<file path="src/rtl/alu_op_seq.sv">
// rtl/alu_op_seq.sv - multi-cycle ALU op sequencer owning the 8085 ACC and PSW flags
// Latches operands into an external combinational ALU, waits EXEC_CYC cycles, writes back.
module alu_op_seq #(
  parameter int EXEC_CYC = 1
) (
  input  logic       clk,
  input  logic       rst,
  input  logic       req,
  input  logic [2:0] op,
  input  logic [7:0] opnd,
  output logic       ack,
  output logic       busy,
  input  logic       acc_wr,
  input  logic [7:0] acc_din,
  input  logic       flg_wr,
  input  logic [7:0] flg_din,
  output logic [7:0] acc,
  output logic [7:0] flg,
  output logic [7:0] alu_a,
  output logic [7:0] alu_b,
  output logic [1:0] alu_c,
  output logic [2:0] alu_sel,
  input  logic [7:0] alu_res,
  input  logic [7:0] alu_flg
);

  if (EXEC_CYC < 1 || EXEC_CYC > 15) begin : g_exec_cyc_range
    $error("alu_op_seq: EXEC_CYC must be in 1..15");
  end

  localparam logic [2:0] OP_CMP   = 3'b111;
  localparam logic [3:0] CNT_INIT = 4'(EXEC_CYC - 1);

  typedef enum logic [1:0] {
    S_IDLE  = 2'd0,
    S_FETCH = 2'd1,
    S_EXEC  = 2'd2,
    S_WBACK = 2'd3
  } state_t;

  state_t     state_q, state_d;
  logic [7:0] acc_q, acc_d;
  logic [7:0] flg_q, flg_d;
  logic [7:0] a_q, a_d;
  logic [7:0] b_q, b_d;
  logic [1:0] c_q, c_d;
  logic [2:0] sel_q, sel_d;
  logic [3:0] cnt_q, cnt_d;
  logic [7:0] res_q, res_d;
  logic [7:0] fq_q, fq_d;

  // PSW layout {S,Z,0,AC,0,P,1,CY}: the constant bits are forced on every flag write.
  function automatic logic [7:0] norm_flg(input logic [7:0] f);
    return (f & 8'hD7) | 8'h02;
  endfunction

  always_ff @(posedge clk or posedge rst) begin
    if (rst) begin
      state_q <= S_IDLE;
      acc_q   <= 8'h00;
      flg_q   <= 8'h02;
      a_q     <= 8'h00;
      b_q     <= 8'h00;
      c_q     <= 2'b00;
      sel_q   <= 3'b000;
      cnt_q   <= 4'd0;
      res_q   <= 8'h00;
      fq_q    <= 8'h02;
    end else begin
      state_q <= state_d;
      acc_q   <= acc_d;
      flg_q   <= flg_d;
      a_q     <= a_d;
      b_q     <= b_d;
      c_q     <= c_d;
      sel_q   <= sel_d;
      cnt_q   <= cnt_d;
      res_q   <= res_d;
      fq_q    <= fq_d;
    end
  end

  always_comb begin
    state_d = state_q;
    acc_d   = acc_q;
    flg_d   = flg_q;
    a_d     = a_q;
    b_d     = b_q;
    c_d     = c_q;
    sel_d   = sel_q;
    cnt_d   = cnt_q;
    res_d   = res_q;
    fq_d    = fq_q;
    case (state_q)
      S_IDLE: begin
        if (acc_wr) acc_d = acc_din;
        if (flg_wr) flg_d = norm_flg(flg_din);
        // Direct loads take priority; a pending req simply waits a cycle.
        if (req && !acc_wr && !flg_wr) begin
          a_d     = acc_q;
          b_d     = opnd;
          sel_d   = op;
          c_d     = {flg_q[4], flg_q[0]};
          state_d = S_FETCH;
        end
      end
      S_FETCH: begin
        cnt_d   = CNT_INIT;
        state_d = S_EXEC;
      end
      S_EXEC: begin
        if (cnt_q == 4'd0) begin
          res_d   = alu_res;
          fq_d    = norm_flg(alu_flg);
          state_d = S_WBACK;
        end else begin
          cnt_d = cnt_q - 4'd1;
        end
      end
      S_WBACK: begin
        flg_d = fq_q;
        if (sel_q != OP_CMP) acc_d = res_q;
        state_d = S_IDLE;
      end
      default: state_d = S_IDLE;
    endcase
  end

  assign ack     = (state_q == S_WBACK);
  assign busy    = (state_q != S_IDLE);
  assign acc     = acc_q;
  assign flg     = flg_q;
  assign alu_a   = a_q;
  assign alu_b   = b_q;
  assign alu_c   = c_q;
  assign alu_sel = sel_q;

endmodule

</file>
<file path="config.mk">
export PLATFORM = asap7
export DESIGN_NAME = alu_op_seq
export DESIGN_NICKNAME = d
export VERILOG_FILES = /design/src/rtl/alu_op_seq.sv
export SDC_FILE = /design/constraint.sdc
export NUM_CORES = 1
export LEC_CHECK = 0
export BUFFER_PORTS_ARGS = -buffer_cell BUFx4_ASAP7_75t_R
export CAP_MARGIN = 15
export CORE_MARGIN = 1
export CORE_UTILIZATION = 48
export CORNER = WC
export DETAILED_ROUTE_END_ITERATION = 8
export PLACE_DENSITY = 0.78
export SLEW_MARGIN = 10
export SYNTH_ARGS = -nofsm -noshare
export SYNTH_HDL_FRONTEND = slang
export SYNTH_SLANG_ARGS = --single-unit
export TNS_END_PERCENT = 10
</file>
<file path="constraint.sdc">
# times in ps, capacitances in fF
create_clock -name clk -period 350 [get_ports clk]
set_clock_uncertainty 15 [all_clocks]
set_input_delay 35 -clock clk [delete_from_list [all_inputs] [get_ports clk]]
set_output_delay 35 -clock clk [all_outputs]
set_load 3 [all_outputs]
</file>
==> metrics.md, run 1 <==
| Metric | Value |
|---|---|
| Slew HR | 31.9% |
| Diodes inserted | 0 |
| Synth Flop Type | DFFASRHQNx1 |
| Synth warnings | 1 |
| Setup WS post-layout | -16.9 ps |
| Routability cong. | 0.520 |
| CTS H-tree depth | 2 |
| Worst VDD drop | 5510 uV |
| Routed vias | 3257 |
| First-pass GRT wire length | 1.36 mm |
| Die X | 11.2 um |
| Worst skew pair latency | about 88 ps |
| Main combinational cell family by area after synthesis | compound AO/OA/AOI/OAI gates |
| Pwr dens | 13600 nW/um2 |
| Post-synth ARST share | 100% |
| Worst Setup End Kind | flop |
| Post-DP Area | 52.6 um2 |
| Compound-cell area share of the yosys netlist | approximately 22% |
| Routed wire length | 818 um |
| Mapped Area | 40.3 um2 |
| Seq/Total Area, Yosys | 49.9% |
| Nets | 526 |
| Max stage delay on crit path | 109 ps |
| Synth area leaders | DFFASRHQNx1 (50%), AOI21x1 (14%), AND4x1 (8.9%), INVx1 (8.6%), BUFx2 (3.3%) |
| Ports | 87 |
| CTS Buffer Depth | 2 |
| RSZ-0062 raised after global routing | yes |
| Critical Path RT | 396 ps |
| Vias in the first global route | 3081 |
| Pleak | ~560 nW |
| Crit Path Class | flop to flop |
| Die area | 125 um2 |
| Die Span Y | 11.2 um |
| Gr ovfl total | 0 |
| Synth top area share | ~50% |
| Port Buffer Count | just under 80 |
| DR iter-0 viols | 65 |
| DRC Markers | 0 |
| Yosys cell types | 26 |
| Seq cells post-synth | between 50 and 60 |
| Starting Density | 49.5% |
| Crit start category | flop |
| Commonest non-fill, non-tap cell in the layout | INVx1 |
| Run status | finished, violations left |
| CTS tree | built |
| Fin area | 57.2 um2 |
| Layout cell share with drive strength beyond 1 | roughly 36% |
| Synthesized area per cell | 0.137 um2 |
| Min cycle time layout | ~370 ps |
| Final non-filler cell total | approximately 550 |
| Worst Max-Slew Pin Slew | 218 ps |
| Routed Antenna Nets | 0 |
| Final setup fails | 37 |
| Xor/xnor share of the synthesized area | less than 1% |
| Yosys top cell by area | DFFASRHQNx1 |
| Pre-CTS setup slack | -8.82 ps |
| Total clock sinks | 53 |
| Post-DP HPWL | approximately 600 um |
| CP Data Arrival Time | around 410 ps |
| Syn Inst Count | 294 |
| Adder-Cell Fraction of Synth Area | 0% |
| Clock transition at path regs | 75 ps |
| Most frequent cells in the layout | INVx1 (77), BUFx4 (72), BUFx2 (56) |
| Max Freq | 2730 MHz |
| Area growth syn-to-layout | 41.9% |
| Row count | 33 |
| Simple-gate share of the synthesized area | 13.6% |
| Final core area utilization | 70.3% |
| Worst hold margin | 5.79 ps |
| Max-cap check violation count | 0 |
| Num CTS Buffers | 5 |
| DR pass1 iterations | 3 |
| HP Class | primary input to flop |
| GRT Overall Usage | 8.26% |
| Final hold violation count | 0 |
| CP Max Fanout | 15 |
| Largest delay share family, worst path | flip-flops |
| DR vias/cell | 5.98 |
| Failing checks | negative setup slack |
| Pins over their slew limit | 0 |
| Crit path cell chain | BUFx3 -> AND2x4 -> INVx4 -> OR4x1 -> BUFx6f -> AOI21x1 |
| CP Buf/Inv Count | 3 |
| Clk root buf | BUFx2 |
| Wire per inst | 1.50 um |
| CP max-delay cell | DFFASRHQNx1 |
| Largest net degree at the start of global routing | 23 |
| CORE AREA | 81.3 um2 |
| Final-layout fill cell count | ~430 |
| Final worst-path cycle share | 105% |
| DP Cell Count | 489 |
-- routing by layer --
| metal | routed length (um) | global-route usage (%) | vias to the layer above |
|---|---|---|---|
| M1 | - | - | 1275 |
| M2 | 296 | 18.2 | 1740 |
| M3 | 405 | 16.8 | 194 |
| M4 | 74 | 2.61 | 48 |
| M5 | 42 | 2.78 | 0 |
| M6 | 0 | 0 | 0 |
| M7 | 0 | 0 | - |
-- kinds of logic after synthesis --
group | count (synthesis)
simple gates | 55
other cells | 2
compound gates | 80
flops | 53
buf+inv | 103
xor+xnor | 1
-- tightest hold or removal path, stage by stage --
cell     delay, ps
BUFx4           39
AOI21x1         16
AO21x1          27
AO21x1          29
-- final cells by class --
class	count	area (um2)	share of cell area, %
flip-flops and latches	53	20.1	35.2
multi-input cells	136	14.7	25.7
repair buffers	146	13.8	24.1
inverters	80	3.59	6.28
tie cells	56	2.45	4.29
well taps	66	1.92	3.37
clock buffers	5	0.365	0.638
clock inverters	3	0.262	0.459
-- power by group --
part | internal [mW] | total [mW] | switching (mW)
registers | 0.239 | 0.294 | 0.0557
clock network | 0.0158 | 0.0618 | 0.0460
logic | 0.214 | 0.422 | 0.208
total | 0.468 | 0.779 | 0.309
-- worst paths after layout --
path	startpoint	end	slack, ps	cells past startpoint
setup / recovery	state_q[1]$_DFFE_PP0P_	alu_b[6]$_DFFE_PP0P_	-17	6
hold / removal	flg_wr	flg[0]$_DFFE_PP0P_	6	4
setup reg to reg	state_q[1]$_DFFE_PP0P_	alu_b[6]$_DFFE_PP0P_	-17	6
hold reg to reg	fq_q[2]$_DFFE_PP0P_	fq_q[2]$_DFFE_PP0P_	66	1
max in group asynchronous	rst	acc[5]$_DFFE_PP0P_	175	5
min in group asynchronous	rst	alu_b[3]$_DFFE_PP0P_	13	4
-- flip-flops by register name, indices dropped and copies added (netlist names) --
signal,count
acc,8
alu_a,8
alu_b,8
alu_c,2
alu_sel,3
cnt_q,4
flg,5
fq_q,5
res_q,8
state_q,2
-- Yosys cell counts, drive strengths merged, types with 2 or more instances --
cell type / instances
INV: 80
DFFASRHQN: 53
AOI21: 48
AND4: 35
BUF: 23
AO21: 13
AO32: 8
NAND2: 8
OA211: 8
AND3: 3
AND2: 2
AO22: 2
NOR2: 2
OR4: 2
-- what timing repair did --
item / 4_1_cts / 5_1_grt
hold endpoints to repair: 57 / 0
hold buffers: 39 / 0
setup buffers: 4 / 5
resized for setup: 11 / 8
setup endpoints to repair: 31 / 47
pin swaps: 0 / 1
-- through the flow --
| step | setup TNS (ps) | total power [mW] |
|---|---|---|
| after floorplan | -497 | 0.562 |
| after global placement | -2.26 | 0.688 |
| after detailed placement | -68.8 | 0.694 |
| after CTS | -406 | 0.770 |
| after global routing | -752 | 0.807 |
| final | -440 | 0.779 |
Power figures use the tool's default switching activity.
==> run 2: changes to the inputs <==
==> constraint.sdc (replaced) <==
# times in ps, capacitances in fF
create_clock -name clk -period 300 [get_ports clk]
set_clock_uncertainty 15 [all_clocks]
set_input_delay 30 -clock clk [delete_from_list [all_inputs] [get_ports clk]]
set_output_delay 30 -clock clk [all_outputs]
set_load 3 [all_outputs]
==> run 2 against run 1 <==
Net effect:
- the run still ends with negative setup slack unresolved
- sequential power is 17% higher
- register-to-register slack worse by 48 ps
- power is 28% higher
- non-clock buffer count is 8 higher
- clock power is 41% higher
- critical path type is now flop to output pin
==> metrics.md, run 2 (same netlist as run 1, synthesis figures left out) <==
| Metric | Value |
|---|---|
| Slew HR | 60.0% (was 31.9%) |
| CP max-delay cell | DFFASRHQNx1 (unchanged) |
| Critical Path RT | 255 ps (was 396 ps) |
| Pwr dens | 16600 nW/um2 (was 13600 nW/um2) |
| Worst Setup End Kind | output pin (was flop) |
| CP Max Fanout | 2 (was 15) |
| RSZ-0062 raised after global routing | yes (unchanged) |
| Starting Density | 49.5% (unchanged) |
| Largest delay share family, worst path | flip-flops (unchanged) |
| CTS tree | built (unchanged) |
| Reg2reg start | state_q[1]$_DFFE_PP0P_ (unchanged) |
| Post-layout power | 0.994 mW (was 0.779 mW) |
| Routed Antenna Nets | 0 (unchanged) |
| Final setup fails | 84 (was 37) |
| Routability cong. | 0.527 (was 0.520) |
| Sw frac | 37.9% (was 39.8%) |
| Die X | 11.2 um (unchanged) |
| Setup WS post-layout | -70.0 ps (was -16.9 ps) |
| R2R setup slack | -65 ps (was -17 ps) |
| Port Buffer Count | 77 (unchanged) |
| Ports | 87 (unchanged) |
| Cell mode on critical path | BUFx6f |
| Max stage delay on crit path | 114 ps (was 109 ps) |
| Setup TNS Final | -3124 ps (was -440 ps) |
| Min cycle time layout | 370 ps |
| Most frequent cells in the layout | INVx1 (74), TIEHIx1 (54), BUFx2 (54) (was INVx1 (77), BUFx4 (72), BUFx2 (56)) |
| Wire per inst | 1.57 um (was 1.50 um) |
| Worst path depth | 5 (was 6) |
| CORE AREA | 81.3 um2 (unchanged) |
| Crit path cell chain | BUFx3 -> AND2x4 -> INVx4 -> BUFx6f -> BUFx6f (was BUFx3 -> AND2x4 -> INVx4 -> OR4x1 -> BUFx6f -> AOI21x1) |
| Post-DP HPWL | 637 um (was 616 um) |
| CTS Buffer Depth | 2 (unchanged) |
| Hold Path Stages | 4 (unchanged) |
| Diodes inserted | 0 (unchanged) |
| Largest net degree at the start of global routing | 23 (unchanged) |
| Worst hold margin | 4.05 ps (was 5.79 ps) |
| M3 routed WL | 462 um (was 405 um) |
| Die area | 125 um2 (unchanged) |
| M4 routed WL | 82 um (was 74 um) |
| DR pass1 iterations | 4 (was 3) |
| CP Data Arrival Time | 325 ps (was 413 ps) |
| Routed vias | 3369 (was 3257) |
| Top sig layer | M5 (unchanged) |
| Commonest non-fill, non-tap cell in the layout | INVx1 (unchanged) |
| Nets | 534 (was 526) |
| Die Span Y | 11.2 um (unchanged) |
| Final-layout fill cell count | 417 (was 432) |
| HP Class | primary input to flop (unchanged) |
| Worst setup path end | busy (was alu_b[6]$_DFFE_PP0P_) |
| Worst Max-Slew Pin Slew | 128 ps (was 218 ps) |
| Combinational share of power | 56.8% (was 54.3%) |
| DR iter-0 viols | 88 (was 65) |
| DR vias/cell | 6.09 (was 5.98) |
| Max-cap check violation count | 0 (unchanged) |
| Vias in the first global route | 3219 (was 3081) |
| Total clock sinks | 53 (unchanged) |
| Clock share of power | 8.7% (was 7.9%) |
| Crit start category | flop (unchanged) |
| Area growth syn-to-layout | 48.8% (was 41.9%) |
| Pint | 0.616 mW (was 0.468 mW) |
| CP Buf/Inv Count | 4 (was 3) |
| Routed wire length | 868 um (was 818 um) |
| Clk root buf | BUFx2 (unchanged) |
| Total net switching power | 0.377 mW (was 0.309 mW) |
| Final worst-path cycle share | 123% |
| CTS H-tree depth | 2 (unchanged) |
| Final core area utilization | 73.7% (was 70.3%) |
| Row count | 33 (unchanged) |
| Worst VDD drop | 5710 uV (was 5510 uV) |
| Worst Setup SP | state_q[1]$_DFFE_PP0P_ (unchanged) |
| Crit Path Class | flop to output pin (was flop to flop) |
| First-pass GRT wire length | 1.45 mm (was 1.36 mm) |
| Worst skew pair latency | 88 ps (about the same) |
| GRT Overall Usage | 8.88% (was 8.26%) |
| FF-to-FF path depth | 6 (unchanged) |
| Max Freq | 2700 MHz |
| Pleak | 634 nW (was 560 nW) |
| Num CTS Buffers | 5 (unchanged) |
| Run status | finished, violations left (unchanged) |
| Failing checks | negative setup slack (unchanged) |
| Part of the power in registers | 34.5% (was 37.8%) |
| RR Endpoint | alu_sel[0]$_DFFE_PP0P_ (was alu_b[6]$_DFFE_PP0P_) |
| Gr ovfl total | 0 (unchanged) |
| DRC Markers | 0 (unchanged) |
| WL M2 | 282 um (was 296 um) |
| Pins over their slew limit | 0 (unchanged) |
| Layout cell share with drive strength beyond 1 | 38.0% (was 36.1%) |
| Final hold violation count | 0 (unchanged) |
| Clock transition at path regs | 70 ps (was 75 ps) |
==> run 2: cell types whose count changed in the layout (fill, tap and decap cells not counted), sizes merged <==
| cell | previous run | this run |
|---|---|---|
| BUF | 151 | 161 |
| INV | 83 | 81 |
==> run 2: worst reg2reg max path, stage delays in order, from the launching register on <==
cell and delay, ps:
DFFASRHQNx1 108, BUFx3 36, AND2x4 30, INVx4 10
OR4x1 63, BUFx6f 47, AOI21x1 26
==> run 2: power by group through the flow <==
stage,Clock (mW),Sequential (mW),Combinational (mW)
after global routing,0.0921,0.348,0.587
final,0.0869,0.343,0.564
after CTS,0.0877,0.343,0.563
after global placement,0,0.348,0.462
after floorplan,0,0.342,0.313
after detailed placement,0,0.350,0.468
==> run 2: how the worst min path moves through the flow <==
| stage | from | endpoint | slack, ps |
|---|---|---|---|
| floorplan | acc_din[0] | acc[0]$_DFFE_PP0P_ | 46 |
| finish | flg_wr | flg[4]$_DFFE_PP0P_ | 4 |
| global placement | rst | alu_c[0]$_DFFE_PP0P_ | 62 |
| global route | flg_wr | flg[6]$_DFFE_PP0P_ | 0.02 |
| detailed placement | rst | alu_c[0]$_DFFE_PP0P_ | 64 |
| CTS | flg_wr | flg[4]$_DFFE_PP0P_ | 2 |
==> run 2: stage by stage <==
step | worst slack [ps] | std cells | instance area (um2)
3_3_place_gp | -41.5 | 498 | 53.4
5_1_grt | -83.1 | 553 | 59.9
4_1_cts | -73.8 | 553 | 59.9
2_1_floorplan | -71.3 | 348 | 42.7
6_report | -70.0 | 553 | 59.9
3_5_place_dp | -50.7 | 498 | 53.4
==> run 2: per-layer routing <==
layer / vias to the layer above / global-route usage (%)
M4: 52 / 2.65
M2: 1818 / 17.6
M6: 0 / 0
M7: - / 0
M5: 0 / 3.09
M1: 1291 / -
M3: 208 / 19.7
==> run 2: area by class of cell <==
| class | instances | area (um2) | area share (%) |
|---|---|---|---|
| inverter | 80 | 3.63 | 6.06 |
| multi-input combinational | 136 | 14.8 | 24.6 |
| clock buffer | 7 | 0.773 | 1.29 |
| timing repair buffer | 154 | 16.2 | 27.0 |
| tap | 66 | 1.92 | 3.21 |
| tie | 56 | 2.45 | 4.09 |
| sequential | 53 | 20.1 | 33.5 |
| clock inverter | 1 | 0.0875 | 0.146 |
==> run 2: repair_timing <==
| item | CTS | global route |
|---|---|---|
| gates cloned | 2 | 0 |
| resized for setup | 98 | 0 |
| setup buffers | 6 | 0 |
| hold buffers | 39 | 0 |
| pin swaps | 10 | 10 |
| hold endpoints to repair | 53 | 0 |
| setup endpoints to repair | 89 | 89 |
==> run 3: changes to the inputs <==
--- a/config.mk
+++ b/config.mk
@@ -5,13 +5,15 @@
 export SDC_FILE = /design/constraint.sdc
 export NUM_CORES = 1
 export LEC_CHECK = 0
+export ABC_AREA = 1
+export ABC_CLOCK_PERIOD_IN_PS = 429
 export BUFFER_PORTS_ARGS = -buffer_cell BUFx4_ASAP7_75t_R
 export CAP_MARGIN = 15
 export CORE_MARGIN = 1
-export CORE_UTILIZATION = 48
+export CORE_UTILIZATION = 58
 export CORNER = WC
 export DETAILED_ROUTE_END_ITERATION = 8
-export PLACE_DENSITY = 0.78
+export PLACE_DENSITY = 0.87
 export SLEW_MARGIN = 10
 export SYNTH_ARGS = -nofsm -noshare
 export SYNTH_HDL_FRONTEND = slang
==> constraint.sdc (replaced) <==
# times in ps, capacitances in fF
create_clock -name clk -period 429 [get_ports clk]
set_clock_uncertainty 15 [all_clocks]
set_input_delay 42.9 -clock clk [delete_from_list [all_inputs] [get_ports clk]]
set_output_delay 42.9 -clock clk [all_outputs]
set_load 3 [all_outputs]
==> run 3 against run 2 <==
Net effect:
- the run now ends clean
- count of clock-buffer cells in the layout shrank 1
- area after synthesis grew 5.5%
- synthesized cell count unchanged
- largest power group unchanged
- core utilization increased by 10 points
- first-iteration DRC count is 45% lower
==> metrics.md, run 3 <==
| Metric | Value |
|---|---|
| DR pass1 iterations | 3 (was 4) |
| DR vias/cell | 5.59 (was 6.09) |
| Vias in the first global route | 3114 (was 3219) |
| Routed Antenna Nets | 0 (unchanged) |
| Combinational share of power | 59.1% (was 56.8%) |
| Worst Max-Slew Pin Slew | 224 ps (was 128 ps) |
| Setup TNS Final | 0 ps (was -3124 ps) |
| Routed wire length | 813 um (was 868 um) |
| Min cycle time layout | around 400 ps |
| Final-layout fill cell count | 292 (was 417) |
| DRC Markers | 0 (unchanged) |
| Run status | finished clean (was finished, violations left) |
| First-pass GRT wire length | 1.38 mm (was 1.45 mm) |
| Most frequent cells in the layout | BUFx2 (86), BUFx4 (77), OAI21x1 (70) (was INVx1 (74), TIEHIx1 (54), BUFx2 (54)) |
| Slew HR | 30.1% (was 60.0%) |
| Pleak | 581 nW (was 634 nW) |
| Mapped Area | 42.5 um2 (was 40.3 um2) |
| Die area | 111 um2 (was 125 um2) |
| CTS H-tree depth | 2 (unchanged) |
| Post-layout power | 0.669 mW (was 0.994 mW) |
| Die X | 10.6 um (was 11.2 um) |
| DR iter-0 viols | 48 (was 88) |
| RSZ-0062 raised after global routing | no (was yes) |
| Diodes inserted | 0 (unchanged) |
| Area growth syn-to-layout | 39.8% (was 48.8%) |
| WL M2 | 256 um (was 282 um) |
| Post-DP HPWL | 577 um (was 637 um) |
| Final hold violation count | 0 (unchanged) |
| Commonest non-fill, non-tap cell in the layout | BUFx2 (was INVx1) |
| Cell mode on critical path | NOR2x1 (was BUFx6f) |
| CTS Buffer Depth | 2 (unchanged) |
| Max stage delay on crit path | 123 ps (was 114 ps) |
| Clock share of power | 7.8% (was 8.7%) |
| Pwr dens | 11300 nW/um2 (was 16600 nW/um2) |
| Count leader, synth | OAI21x1 (was INVx1) |
| CP Data Arrival Time | 481 ps (was 325 ps) |
| Final worst-path cycle share | between 90% and 100% |
| Crit start category | flop (unchanged) |
| Ports | 87 (unchanged) |
| Synth top cells by count | OAI21x1 (70), INVx1 (64), DFFASRHQNx1 (53) (was INVx1 (79), DFFASRHQNx1 (53), AOI21x1 (48)) |
| Nets | 552 (was 534) |
| Routed vias | 3166 (was 3369) |
| Synth warnings | 1 (unchanged) |
| Die Span Y | 10.6 um (was 11.2 um) |
| Worst skew pair latency | 88 ps (about the same) |
| Worst VDD drop | 3940 uV (was 5710 uV) |
| Seq cells post-synth | 53 (unchanged) |
| Worst Setup End Kind | flop (was output pin) |
| HP Class | primary input to asynchronous set/reset pin (was primary input to flop) |
| Crit path cell chain | BUFx3 -> BUFx2 -> NAND3x2 -> OAI21x1 -> NOR2x1 -> NOR2x1 (was BUFx3 -> AND2x4 -> INVx4 -> BUFx6f -> BUFx6f) |
| Syn Inst Count | 294 (unchanged) |
| Pint | 0.379 mW (was 0.616 mW) |
| Synth top area share | 47.3% (was 49.9%) |
| Final setup fails | 0 (was 84) |
| M3 routed WL | 435 um (was 462 um) |
| Max Freq | 2430 MHz |
| Final non-filler cell total | 566 (was 553) |
| Row count | 31 (was 33) |
| Yosys top cell by area | DFFASRHQNx1 (unchanged) |
| CP Max Fanout | 9 (was 2) |
| CORE AREA | 71.0 um2 (was 81.3 um2) |
| Pins over their slew limit | 0 (unchanged) |
| Layout cell share with drive strength beyond 1 | 36.5% (was 38.0%) |
| CP max-delay cell | DFFASRHQNx1 (unchanged) |
| Sw frac | 43.4% (was 37.9%) |
| CTS tree | built (unchanged) |
| FF-to-FF path depth | 6 (unchanged) |
| DP Cell Count | 483 (was 498) |
| Routability cong. | 0.527 (about the same) |
| Wire per inst | 1.44 um (was 1.57 um) |
| Total clock sinks | 53 (unchanged) |
| Starting Density | 59.9% (was 49.5%) |
| Synth area leaders | DFFASRHQNx1 (47%), OAI21x1 (19%), NAND2x1 (6.8%), INVx1 (6.6%), NOR2x1 (3.7%) (was DFFASRHQNx1 (50%), AOI21x1 (14%), AND4x1 (8.9%), INVx1 (8.6%), BUFx2 (3.3%)) |
| Num CTS Buffers | 5 (unchanged) |
| GRT Overall Usage | 9.53% (was 8.88%) |
| Post-synth ARST share | 100% (unchanged) |
| Clock transition at path regs | 73 ps (was 70 ps) |
| Clk root buf | BUFx2 (unchanged) |
| Gr ovfl total | 0 (unchanged) |
| Yosys cell types | 20 (was 26) |
| Part of the power in registers | 33.1% (was 34.5%) |
| Largest net degree at the start of global routing | 29 (was 23) |
| Critical Path RT | 498 ps (was 255 ps) |
| Seq/Total Area, Yosys | 47.3% (was 49.9%) |
| Synth Flop Type | DFFASRHQNx1 (unchanged) |
| M4 routed WL | 78 um (was 82 um) |
| Max-cap check violation count | 0 (unchanged) |
| Crit Path Class | flop to flop (was flop to output pin) |
| Total net switching power | 0.290 mW (was 0.377 mW) |
| Worst hold margin | 4.55 ps (was 4.05 ps) |
| Synthesized area per cell | 0.144 um2 (was 0.137 um2) |
| Port Buffer Count | 77 (unchanged) |
-- run 3: critical path, delay by kind of cell, from the launching register on --
| kind | cells | cell delay [ps] |
|---|---|---|
| simple gates | 3 | 106 |
| flops | 1 | 123 |
| buf+inv | 2 | 87 |
| compound gates | 1 | 76 |
-- run 3: cell families (layout without fill, tap and decap cells) --
family / count (synthesis) / in the layout / synth area share (%)
buffers and inverters: 81 / 237 / 12.4
and+or+nand+nor: 59 / 59 / 13.6
xor gates and xnor gates: 3 / 3 / 1.13
DFF: 53 / 53 / 47.3
other: 2 / 56 / 0.206
AOI/OAI and AO/OA: 96 / 96 / 25.3
-- run 3: cell type report --
| class | count | area, um2 | share of cell area [%] |
|---|---|---|---|
| tie | 56 | 2.45 | 4.13 |
| clock inverter | 1 | 0.0729 | 0.123 |
| sequential | 53 | 20.1 | 33.8 |
| timing repair buffer | 164 | 14.4 | 24.3 |
| inverter | 66 | 2.95 | 4.96 |
| tap | 62 | 1.81 | 3.05 |
| multi-input combinational | 158 | 17.0 | 28.7 |
| clock buffer | 6 | 0.569 | 0.958 |
-- run 3: metal layers --
layer / share of wire (%) / track usage [%] / vias up
M1: - / - / 1258
M2: 31 / 19.2 / 1661
M3: 54 / 20.7 / 191
M4: 9.6 / 3.47 / 56
M5: 5.3 / 2.93 / 0
M6: 0 / 0 / 0
M7: 0 / 0 / -
-- run 3: repair_timing --
item | CTS | global route
hold buffers | 72 | 1
gates cloned | 0 | 0
setup endpoints to repair | 5 | 6
setup buffers | 3 | 0
resized for setup | 1 | 1
hold endpoints to repair | 62 | 6
-- run 3: worst paths after layout --
path / from / slack, ps / to
max: state_q[1]$_DFFE_PP0P_ / 17 / acc[1]$_DFFE_PP0P_
min: rst / 5 / alu_b[1]$_DFFE_PP0P_
max reg2reg: state_q[1]$_DFFE_PP0P_ / 17 / acc[1]$_DFFE_PP0P_
min reg2reg: acc[6]$_DFFE_PP0P_ / 53 / alu_a[6]$_DFFE_PP0P_
max in group asynchronous: rst / 256 / cnt_q[1]$_DFFE_PP0P_
min in group clk: acc_din[7] / 10 / acc[7]$_DFFE_PP0P_
-- run 3: per-stage QoR --
step / instance area (um2) / util, % / setup slack, ps
after floorplan: 44.8 / - / 43.1
after global placement: 53.1 / 74.9 / 16.1
after detailed placement: 53.1 / 74.9 / 9.62
after CTS: 59.3 / 83.5 / 7.12
after global routing: 59.4 / 83.7 / 2.64
final: 59.4 / 83.7 / 17.0
-- run 3: power by group through the flow --
stage               logic, mW  clock network, mW  registers, mW
floorplan               0.295                  0          0.220
global placement        0.364                  0          0.227
detailed placement      0.369                  0          0.229
CTS                     0.397             0.0523          0.221
global route            0.416             0.0551          0.224
finish                  0.396             0.0522          0.221
